File: config.mk
export PLATFORM = asap7
export DESIGN_NAME = serial_bit_streamer
export DESIGN_NICKNAME = d
export VERILOG_FILES = /design/src/rtl/serial_bit_streamer.sv
export SDC_FILE = /design/constraint.sdc
export NUM_CORES = 1
export LEC_CHECK = 0
export ABC_AREA = 1
export BUFFER_PORTS_ARGS = -buffer_cell BUFx2_ASAP7_75t_R
export CORE_ASPECT_RATIO = 0.7
export CORE_MARGIN = 0.75
export CORE_UTILIZATION = 35
export CORNER = BC
export CTS_CLUSTER_DIAMETER = 40
export DETAILED_ROUTE_END_ITERATION = 8
export PLACE_DENSITY = 0.61
export SLEW_MARGIN = 20
export SYNTH_ARGS = -nofsm -noshare
export SYNTH_HDL_FRONTEND = slang
export SYNTH_SLANG_ARGS = --single-unit
File: constraint.sdc
# times in ps, capacitances in fF
create_clock -name clk -period 265 [get_ports clk]
set_input_delay 26.5 -clock clk [delete_from_list [all_inputs] [get_ports clk]]
set_output_delay 26.5 -clock clk [all_outputs]
set_load 1 [all_outputs]
File: src/rtl/serial_bit_streamer.sv
// Parallel-to-serial front end: WIDTH-bit words in over valid/ready, one bit per clk out on x.
// Optional macro PARITY_EN appends an even-parity bit after each word.
module serial_bit_streamer #(
   parameter int WIDTH     = 8,
   parameter bit MSB_FIRST = 1'b1,
   parameter bit IDLE_BIT  = 1'b0
) (
   input  logic             clk,
   input  logic             reset_n,
   input  logic             load_valid,
   output logic             load_ready,
   input  logic [WIDTH-1:0] load_data,
   output logic             x,
   output logic             x_valid,
   output logic             busy,
   output logic             word_done
);

   localparam int              CNT_W    = $clog2(WIDTH);
   localparam logic [CNT_W-1:0] LAST_CNT = CNT_W'(WIDTH - 1);

   typedef enum logic [1:0] {
      IDLE   = 2'd0,
      SHIFT  = 2'd1,
      PARITY = 2'd2
   } state_t;

   state_t           state;
   logic [WIDTH-1:0] hold_data;
   logic             hold_full;
   logic [WIDTH-1:0] sr;
   logic [CNT_W-1:0] cnt;
   logic [WIDTH-1:0] sr_shifted;
`ifdef PARITY_EN
   logic             par;
`endif

   // Shift toward whichever end feeds x; the vacated bit fills with zero.
   assign sr_shifted = MSB_FIRST ? {sr[WIDTH-2:0], 1'b0} : {1'b0, sr[WIDTH-1:1]};

   // Ready depends only on flops, so an upstream valid can never loop back into ready.
   assign load_ready = ~hold_full;
   assign busy       = (state != IDLE) | hold_full;

   // NOTE: all state updates use non-blocking assignments so every branch sees the
   // pre-edge values of hold_full/sr/cnt regardless of statement order.
   always_ff @(posedge clk or negedge reset_n) begin
      if (!reset_n) begin
         state     <= IDLE;
         hold_data <= '0;
         hold_full <= 1'b0;
         sr        <= '0;
         cnt       <= '0;
`ifdef PARITY_EN
         par       <= 1'b0;
`endif
      end else begin
         // Accept and drain are mutually exclusive: accept needs hold_full=0, drain needs 1.
         if (load_valid && !hold_full) begin
            hold_data <= load_data;
            hold_full <= 1'b1;
         end

         case (state)
            IDLE: begin
               if (hold_full) begin
                  sr        <= hold_data;
                  hold_full <= 1'b0;
                  cnt       <= '0;
`ifdef PARITY_EN
                  par       <= ^hold_data;
`endif
                  state     <= SHIFT;
               end
            end

            SHIFT: begin
               if (cnt == LAST_CNT) begin
`ifdef PARITY_EN
                  state <= PARITY;
`else
                  if (hold_full) begin
                     sr        <= hold_data;
                     hold_full <= 1'b0;
                     cnt       <= '0;
                  end else begin
                     state <= IDLE;
                  end
`endif
               end else begin
                  sr  <= sr_shifted;
                  cnt <= cnt + 1'b1;
               end
            end

`ifdef PARITY_EN
            PARITY: begin
               if (hold_full) begin
                  sr        <= hold_data;
                  hold_full <= 1'b0;
                  cnt       <= '0;
                  par       <= ^hold_data;
                  state     <= SHIFT;
               end else begin
                  state <= IDLE;
               end
            end
`endif

            default: state <= IDLE;
         endcase
      end
   end

   // Outputs are a pure decode of flops, so reset forces x to IDLE_BIT asynchronously.
   // NOTE: defaults first in always_comb so no path through the case infers a latch.
   always_comb begin
      x         = IDLE_BIT;
      x_valid   = 1'b0;
      word_done = 1'b0;
      case (state)
         SHIFT: begin
            x       = MSB_FIRST ? sr[WIDTH-1] : sr[0];
            x_valid = 1'b1;
`ifndef PARITY_EN
            word_done = (cnt == LAST_CNT);
`endif
         end
`ifdef PARITY_EN
         PARITY: begin
            x         = par;
            x_valid   = 1'b1;
            word_done = 1'b1;
         end
`endif
         default: ;
      endcase
   end

endmodule

== Word level (Yosys, flattened, before mapping) ==
Index checks and enable logic that the tools add are counted.
Storage, ports and cells
  logic and storage cells: 36
  output and inout port bits: 5
  bits in registers: 22
Operators by class
  mux-type cells: 17
  $add $sub $neg: 1
  bitwise gates (word level): 2
  reduce and logical (&&, ||, !) cells: 6
  eq/ne operators: 5
Operators with widths (number)
  $mux W8: 2
  $pmux W8 S2: 1
  $mux W1: 6
  $mux W2: 3
  $mux W3: 2
  $ne A2 B2 Y1 const B: 3
  $pmux W3 S2: 1
  $pmux W2 S2: 1
  $reduce_bool A2 Y1: 2
  $add A3 B1 Y3 const B: 1
  $eq A3 B3 Y1 const B: 1
  $reduce_and A3 Y1: 1
  $eq A2 B1 Y1 const B: 1
  $logic_not A2 Y1: 1
  $pmux W1 S2: 1
  $logic_and A1 B1 Y1: 1
  $logic_not A1 Y1: 1
  $not A1 Y1: 1
  $or A1 B1 Y1: 1

== Depth between registers and ports, before layout ==
Gate-level depths: netlist (run 1).
  depth after elaboration: 6
  depth in mapped cells: 5
  depth with buffers taken out: 5

== Least setup slack after synthesis (run 1) ==
OpenSTA, ideal clock, no wires.
  path type: register to register
  start point: register cnt[1]
  end point: register sr[1]
  data required time: 249.9 ps
  buffers on the path: 0
  slack: 112.5 ps
  stages on the path, launching flop included: 6
  clock period less this slack: 152.5 ps
  arrival time: 137.4 ps
  library setup time: 15.1 ps
  cells stage by stage: DFFASRHQNx1 NOR2x2 NAND2x2 AOI21x1 NAND2x1 NAND2x1
On the way
  cells in the longest elaborated chain, start to end: 3
RTL lines
  start, declared: RTL line 32  | logic [CNT_W-1:0] cnt;
  start signal, assigned: RTL line 92  | cnt <= cnt + 1'b1;
  $eq A3 B3 Y1: RTL line 78  | if (cnt == LAST_CNT) begin
  $mux W8: RTL line 78
  $pmux W8 S2: RTL line 64  | case (state)
  end signal, assigned: RTL line 67  | sr <= hold_data;
  end signal, assigned: RTL line 83  | sr <= hold_data;
  end signal, assigned: RTL line 91  | sr <= sr_shifted;
  end, declared: RTL line 31  | logic [WIDTH-1:0] sr;
Every way passes these cells.
A chain may end at the register's enable or synchronous reset.

== Worst setup path after layout (run 1) ==
  start point: register state[0]
  end point: output busy
On the way
  cells in the longest elaborated chain, start to end: 2
RTL lines
  start, declared: RTL line 28  | state_t state;
  start signal, assigned: RTL line 49  | state <= IDLE;
  start signal, assigned: RTL line 73  | state <= SHIFT;
  start signal, assigned: RTL line 87  | state <= IDLE;
  $reduce_bool A2 Y1: RTL line 43  | assign busy = (state != IDLE) | hold_full;
  $or A1 B1 Y1: RTL line 43
  end, declared: RTL line 15  | output logic busy,
Every way passes these cells.

==> metrics.yaml, run 1 <==
outcome: "finished clean"
m4_length_um: 16
yosys-top-cells-count: "29 x NAND2x1, 21 x DFFASRHQNx1, 13 x NOR2x1, 11 x INVx1, 9 x AO21x1"
critPathLaunchType: "flop"
die_w_um: 9.74
power_leakage_nw: 9.94
holdBufCountCts: 1
rsz0062_at_grt: "no"
setup_tns_ps: 0
maxCapViolCount: 0
initial_core_util: 0.357
tightest_slew_ps: 76.6
die-area_um2: 70.7
yosysMostFrequentCell: "NAND2x1"
ys_ff_latch: 21
finalCriticalPeriod_ps: 185
root_buffer: "BUFx2"
ys_seq_area_frac: 0.479
finish.utilization: 0.439
detail_route.wl_per_cell_um: 1.24
relSlewSlack: 0.761
antenna_cells: 0
wl_m2_um: 133
drc: 0
synth_area_leader_cell: "DFFASRHQNx1"
fin_nets: 175
critPathKind: "flop to output pin"
synth-async-reset-ratio: 1.00
maxSlewViolCount: 0
power_mw: 0.730
end_kind: "output pin"
synthFlopType: "DFFASRHQNx1"
core_um2: 46.5
first_global_vias: 1002
powerDensity_nw_per_um2: 35700
setup_viol: 0
cts_setup_buffers: 0
grt_first_pass_wirelength_um: 450
die_h_um: 7.27
yosysWarnings: 1
syn_avg_cell_area_um2: 0.141
cts_buffer_depth: 2
cts.clk_slew.worst_paths_ps: 26
grt_usage: 0.0496
drt_wl_total_um: 254
first_iter_violations: 17
cts_tree: "built"
period_share: 0.698
io_pins: 16
worstPathRequired_ps: 239
route.m3.wl_um: 101
h-tree-depth: 1
worstPathArrival_ps: 158
slowest_stage: "DFFASRHQNx1"
dp_hpwl_um: 189
grt_overflow_total: 0
cts.sinks: 21
vias: 1029
row_count: 21
fmax_mhz: 5410
cts_buffers: 3
drt_pass1_iterations: 2
drive_gt1_frac: 0.288
min_path_type: "input port to flop"
yosysUniqueCellTypes: 23
syn-cell-area_um2: 16.6
ys_top_cells_by_area: "DFFASRHQNx1 48%, NAND2x1 15%, NOR2x1 6.8%"
hold_viol: 0
peakVddDrop_v: 0.00758
crit_fanout: 11
postRouteAntennaNets: 0
avgViaCountPerCell: 5.02
grt_max_degree: 22
clock_latency_ps: 34
cts-resized-gates: 0
synth_top_area_share: 0.479
cp_cell_sequence: "BUFx3, NAND2x1, BUFx2"
synth_cells: 118
portBuffers: 15
gp_congestion: 0.545
final.fill_count: 254
skew_ps: 3.43
slowest_delay_ps: 54
areaGrowthSynthToFinish_pct: 23.0
[state kept, by name, indices dropped and copies added (netlist names)]
signal	count
hold_data	8
cnt	3
sr	8
hold_full	1
state	1
[power by group]
group          internal (mW)  total (mW)  switching, mW
Sequential             0.212       0.279         0.0669
Combinational          0.170       0.395          0.225
Clock                 0.0203      0.0557         0.0355
[cell type report]
cell class	count	area, µm²	area share
Clock buffer	4	0.292	0.0143
Sequential cell	21	7.96	0.389
Multi-Input combinational cell	78	7.52	0.368
Tie cell	21	0.919	0.0449
Tap cell	42	1.22	0.0599
Timing Repair Buffer	24	1.76	0.0863
Inverter	15	0.758	0.0371
[routing by layer]
metal,GRT usage,share of wire
M5,0.00705,0.012
M6,0,0
M7,0,0
M2,0.126,0.52
M4,0.0242,0.063
M3,0.0858,0.40
[placed cells by master (no fill, tap or decap), drive strengths merged]
cell | netlist | layout
AO21 | 9 | 9
TIEHI | 1 | 21
OA21 | 3 | 3
NAND2 | 30 | 30
OAI22 | 1 | 1
NOR2 | 14 | 14
OR2 | 7 | 7
OAI21 | 7 | 7
OA22 | 1 | 1
AOI21 | 3 | 3
BUF | 3 | 28
NOR3 | 1 | 1
AND2 | 2 | 2
DFFASRHQN | 21 | 21
INV | 15 | 15
[cell families after synthesis]
| family | synth area share |
|---|---|
| AO/OA/AOI/OAI | 0.154 |
| buffers and inverters | 0.0658 |
| flip-flops | 0.479 |
| other | 0.00263 |
| AND/OR/NAND/NOR | 0.299 |
[worst max-delay path: cells and delay by family (launching register included)]
| family | cells | cell delay [ps] |
|---|---|---|
| DFF | 1 | 54 |
| buffers and inverters | 2 | 48 |
| and+or+nand+nor | 1 | 19 |
[metrics by stage]
stage          hold slack (ps)  area (µm²)  worst slack (ps)  cells
6_report                  2.98        20.4              80.1    205
5_1_grt                  0.428        20.4              71.5    205
4_1_cts                   1.02        19.9              78.6    198
3_5_place_dp              37.9        19.6              94.6    193
3_3_place_gp              38.0        19.6              99.0    193
2_1_floorplan             9.60        17.5               112    138
[final timing paths]
check / start / to / slack [ps] / cells past startpoint
setup / recovery: state[0] / busy / 80 / 3
hold / removal: load_data[7] / hold_data[7] / 3 / 2
setup reg to reg: hold_full / sr[1] / 93 / 4
hold reg to reg: sr[1] / sr[2] / 47 / 3
max in group asynchronous: reset_n / hold_data[3] / 239 / 2
min in group asynchronous: reset_n / sr[7] / 8 / 2
(Power assumes the default switching activity.)
==> run 2: changes to the inputs <==
clock period = 190 ps   (was 265 ps; I/O delays follow)
==> run 2 against run 1 <==
Power grew 40%. Wire length grew 3.1%. Final cell count grew 0.98%. Highest routed layer unchanged.
==> metrics.yaml, run 2 (synthesis results as in run 1) <==
outcome: "finished clean"
mostFrequentLayoutCell: "NAND2x1"
grt_overflow_total: 0  # unchanged
cp_cell_sequence: "BUFx3, NOR2x1, BUFx2"
holdBufCountCts: 9  # +8
detail_route.wl_per_cell_um: 1.27  # +2.2%
critPathLaunch: "state[0]"
initial_core_util: 0.357  # unchanged
whs_ps: 1.23  # -1.75 ps
h-tree-depth: 1  # unchanged
powerDensity_nw_per_um2: 49600  # +39%
slowest_stage: "DFFASRHQNx1"
crit_fanout: 8  # -3
portBuffers: 15  # unchanged
end_kind: "output pin"
setup_viol: 0  # unchanged
maxSlewViolCount: 0  # unchanged
slowest_delay_ps: 64  # +10 ps
cts-resized-gates: 0  # unchanged
dpl_worst_slack_ps: 26.9  # -67.7 ps
die_h_um: 7.27  # unchanged
setup_tns_ps: 0  # unchanged
cts_buffer_depth: 2  # unchanged
relSlewSlack: 0.763  # +0.00256
cts_setup_buffers: 0  # unchanged
grt_max_degree: 22  # unchanged
row_count: 21  # unchanged
critPathLaunchType: "flop"
avgViaCountPerCell: 5.02  # about the same
die-area_um2: 70.7  # unchanged
hold_viol: 0  # unchanged
power_mw: 1.02  # +40%
grt_first_pass_wirelength_um: 456  # +1.3%
drt_wl_total_um: 262  # +3.1%
finalCriticalPeriod_ps: 176
period_share: 0.926
maxCapViolCount: 0  # unchanged
first_global_vias: 1021  # +1.9%
path_buf_inv: 2  # unchanged
root_buffer: "BUFx2"
die_w_um: 9.74  # unchanged
vias: 1040  # +1.1%
core_um2: 46.5  # unchanged
worstPathRequired_ps: 171  # -67 ps
critPathKind: "flop to output pin"
io_pins: 16  # unchanged
min_path_type: "input port to async pin"
cts_tree: "built"
fin_nets: 177  # +1.1%
skew_ps: 3.49  # +0.0579 ps
areaGrowthSynthToFinish_pct: 23.9
first_iter_violations: 4  # -13
gp_congestion: 0.504  # -7.5%
antenna_cells: 0  # unchanged
grt_usage: 0.0513  # +0.00167
r2r-start: "cnt[1]"
peakVddDrop_v: 0.00989  # +30%
drive_gt1_frac: 0.297  # +0.00863
tightest_slew_ps: 75.8  # -0.820 ps
worstPathArrival_ps: 157  # about the same
final.fill_count: 254  # unchanged
power_leakage_nw: 10.0  # +1.1%
cts.clk_slew.worst_paths_ps: 26  # about the same
reg_top3: "hold_data x8, sr x8, cnt x3"
path_delay_family: "flip-flops"
postRouteAntennaNets: 0  # unchanged
setup_slack_ps: 14.1  # -66.0 ps
clock_latency_ps: 35  # about the same
layout_common_cells: "29 x NAND2x1, 28 x BUFx2, 21 x DFFASRHQNx1, 21 x TIEHIx1, 13 x NOR2x1"
dp_hpwl_um: 193  # +2.5%
fmax_mhz: 5680
cts_buffers: 3  # unchanged
cts.sinks: 21  # unchanged
rsz0062_at_grt: "no"
drt_pass1_iterations: 2  # unchanged
drc: 0  # unchanged
## run 2: final cells by class
cell class | count | area, µm² | share of cell area
inverter | 15 | 0.758 | 0.0368
sequential | 21 | 7.96 | 0.386
tap | 42 | 1.22 | 0.0594
timing repair buffer | 26 | 1.92 | 0.0934
multi-input combinational | 78 | 7.52 | 0.365
clock buffer | 4 | 0.292 | 0.0142
tie | 21 | 0.919 | 0.0446
## run 2: stage by stage
| step | utilization | instance area, µm² | std cells |
|---|---|---|---|
| 3_3_place_gp | 0.422 | 19.7 | 194 |
| 5_1_grt | 0.443 | 20.6 | 207 |
| 2_1_floorplan | - | 17.5 | 138 |
| 6_report | 0.443 | 20.6 | 207 |
| 4_1_cts | 0.443 | 20.6 | 207 |
| 3_5_place_dp | 0.422 | 19.7 | 194 |
## run 2: per-layer routing
metal,GRT usage,vias to the layer above,wire (µm)
M5,0.00769,0,3
M6,0,0,0
M2,0.121,565,125
M4,0.0231,7,18
M7,0,-,0
M1,-,434,-
M3,0.0985,34,114
## run 2: final timing paths
| path | end | slack [ps] | depth (start not counted) |
|---|---|---|---|
| setup / recovery | x | 14 | 3 |
| hold reg to reg | sr[4] | 47 | 3 |
| hold / removal | state[0] | 1 | 2 |
| max in group asynchronous | sr[2] | 173 | 2 |
| min in group clk | hold_data[7] | 6 | 3 |
| setup reg to reg | sr[5] | 23 | 5 |
## run 2: where the power goes
part	internal, mW	switching, mW
combinational	0.242	0.323
sequential	0.296	0.0846
clock	0.0282	0.0494
## run 2: worst register-to-register path, stage by stage, from the launching register on
cell	delay [ps]
DFFASRHQNx1	62
NOR2x2	20
NAND2x2	11
AOI21x1	35
NAND2x1	15
NAND2x1	12
==> run 3: changes to the inputs <==
==> constraint.sdc (replaced) <==
# times in ps, capacitances in fF
create_clock -name clk -period 190 [get_ports clk]
set_input_delay 9.5 -clock clk [delete_from_list [all_inputs] [get_ports clk]]
set_output_delay 9.5 -clock clk [all_outputs]
set_load 1 [all_outputs]
==> run 3 against run 2 <==
Clock skew fell by 0.53 ps. Clock-buffer cell count did not move. Fmax rose by 5.2%. Highest routed layer unchanged. Combinational power rose by 0.7%. First-iteration DRC count rose to 5.0 times the previous value. Critical path type is now flop to flop. Largest power group unchanged.
==> metrics.yaml, run 3 (synthesis results as in run 1) <==
row_count: 21  # unchanged
first_global_vias: 1053  # +3.1%
critPathLaunch: "cnt[1]"
outcome: "finished clean"
vias: 1081  # +3.9%
cts.clk_slew.worst_paths_ps: 25  # about the same
tightest_slew_ps: 75.8  # +0.0237 ps
crit_cells: 5  # +2
cts_buffer_depth: 2  # unchanged
die_h_um: 7.27  # unchanged
drt_wl_total_um: 270  # +3.1%
maxCapViolCount: 0  # unchanged
gp_congestion: 0.504  # unchanged
reg2reg_to: "sr[5]"
cts_buffers: 3  # unchanged
drive_gt1_frac: 0.333  # +0.0364
finalCriticalPeriod_ps: 167  # -8.68 ps
min_path_type: "input port to async pin"
period_share: 0.880  # -0.0457
power_leakage_nw: 10.4  # +3.9%
avgViaCountPerCell: 5.00  # -0.39%
r2r-start: "cnt[1]"
rsz0062_at_grt: "no"
core_um2: 46.5  # unchanged
dp_hpwl_um: 193  # unchanged
postRouteAntennaNets: 0  # unchanged
grt_max_degree: 22  # unchanged
die_w_um: 9.74  # unchanged
cp_cell_sequence: "NOR2x2, NAND2x2, AOI21x1, NAND2x1, NAND2x1"
io_pins: 16  # unchanged
cts-resized-gates: 0  # unchanged
die-area_um2: 70.7  # unchanged
relSlewSlack: 0.763  # about the same
fin_area_um2: 21.3  # +3.2%
critPathKind: "flop to flop"
worstPathRequired_ps: 211  # +40 ps
whs_ps: 3.75  # +2.52 ps
drc: 0  # unchanged
maxSlewViolCount: 0  # unchanged
fin_nets: 186  # +5.1%
setup_tns_ps: 0  # unchanged
end_kind: "flop"
peakVddDrop_v: 0.00986  # -0.31%
slowest_delay_ps: 61  # -3 ps
critPathLaunchType: "flop"
crit_fanout: 8  # unchanged
grt_usage: 0.0528  # +0.00156
setup_viol: 0  # unchanged
path_buf_inv: 0  # -2
h-tree-depth: 1  # unchanged
powerDensity_nw_per_um2: 48300  # -2.7%
crit_top_cell: "NAND2x1"
fmax_mhz: 5980  # +5.2%
first_iter_violations: 20  # +16
ff2ff_path_depth: 5  # unchanged
slowest_stage: "DFFASRHQNx1"
layout_common_cells: "37 x BUFx2, 29 x NAND2x1, 21 x DFFASRHQNx1, 21 x TIEHIx1, 13 x NOR2x1"
portBuffers: 15  # unchanged
cts_setup_buffers: 0  # unchanged
areaGrowthSynthToFinish_pct: 27.9
initial_core_util: 0.357  # unchanged
clock_latency_ps: 34  # about the same
reg_top3: "hold_data x8, sr x8, cnt x3"
crit_end: "sr[5]"
holdBufCountCts: 18  # +9
root_buffer: "BUFx2"
cts.sinks: 21  # unchanged
path_delay_family: "flip-flops"
grt_overflow_total: 0  # unchanged
cts_tree: "built"
skew_ps: 2.96  # -0.532 ps
detail_route.wl_per_cell_um: 1.25  # -1.2%
mostFrequentLayoutCell: "BUFx2"
reg2reg_slack_ps: 23  # about the same
antenna_cells: 0  # unchanged
placed_cell_area_um2: 19.7  # unchanged
worstPathArrival_ps: 188  # +32 ps
hold_viol: 0  # unchanged
grt_first_pass_wirelength_um: 468  # +2.6%
final.fill_count: 257  # +1.2%
drt_pass1_iterations: 2  # unchanged
## run 3: final cells by class
| type | instances | area (µm²) | area share |
|---|---|---|---|
| flip-flops and latches | 21 | 7.96 | 0.374 |
| multi-input cells | 78 | 7.52 | 0.354 |
| repair buffers | 35 | 2.58 | 0.121 |
| well taps | 42 | 1.22 | 0.0576 |
| tie cells | 21 | 0.919 | 0.0432 |
| inverters | 15 | 0.758 | 0.0357 |
| clock buffers | 4 | 0.292 | 0.0137 |
## run 3: worst min-delay path by stage
stage | startpoint | slack (ps) | to
after floorplan | reset_n | -7 | cnt[0]
after global placement | reset_n | 21 | sr[7]
after detailed placement | reset_n | 21 | state[0]
after CTS | reset_n | 3 | state[0]
after global routing | reset_n | 3 | state[0]
final | reset_n | 4 | state[0]
## run 3: metrics by stage
| step | worst slack, ps | utilization | instances | power, mW |
|---|---|---|---|---|
| final | 22.8 | 0.457 | 216 | 1.03 |
| after global routing | 15.6 | 0.457 | 216 | 1.08 |
| after CTS | 21.5 | 0.457 | 216 | 1.04 |
| after detailed placement | 26.9 | 0.422 | 194 | 0.952 |
| after global placement | 30.1 | 0.422 | 194 | 0.946 |
| after floorplan | 37.5 | - | 138 | 0.882 |
## run 3: report_power, final
part	internal [mW]	leakage [nW]	switching (mW)
sequential	0.296	2.45	0.0846
combinational	0.245	7.81	0.324
clock	0.0282	0.174	0.0492
## run 3: worst reg2reg max path: stages (launching register included)
cell	delay [ps]
DFFASRHQNx1	61
NOR2x2	20
NAND2x2	11
AOI21x1	36
NAND2x1	15
NAND2x1	12
## run 3: metal layers
metal,wire [µm],global-route usage,share of wire
M2,126,0.121,0.47
M3,122,0.106,0.45
M4,18,0.0231,0.067
M5,3,0.00769,0.011
M6,0,0,0
M7,0,0,0
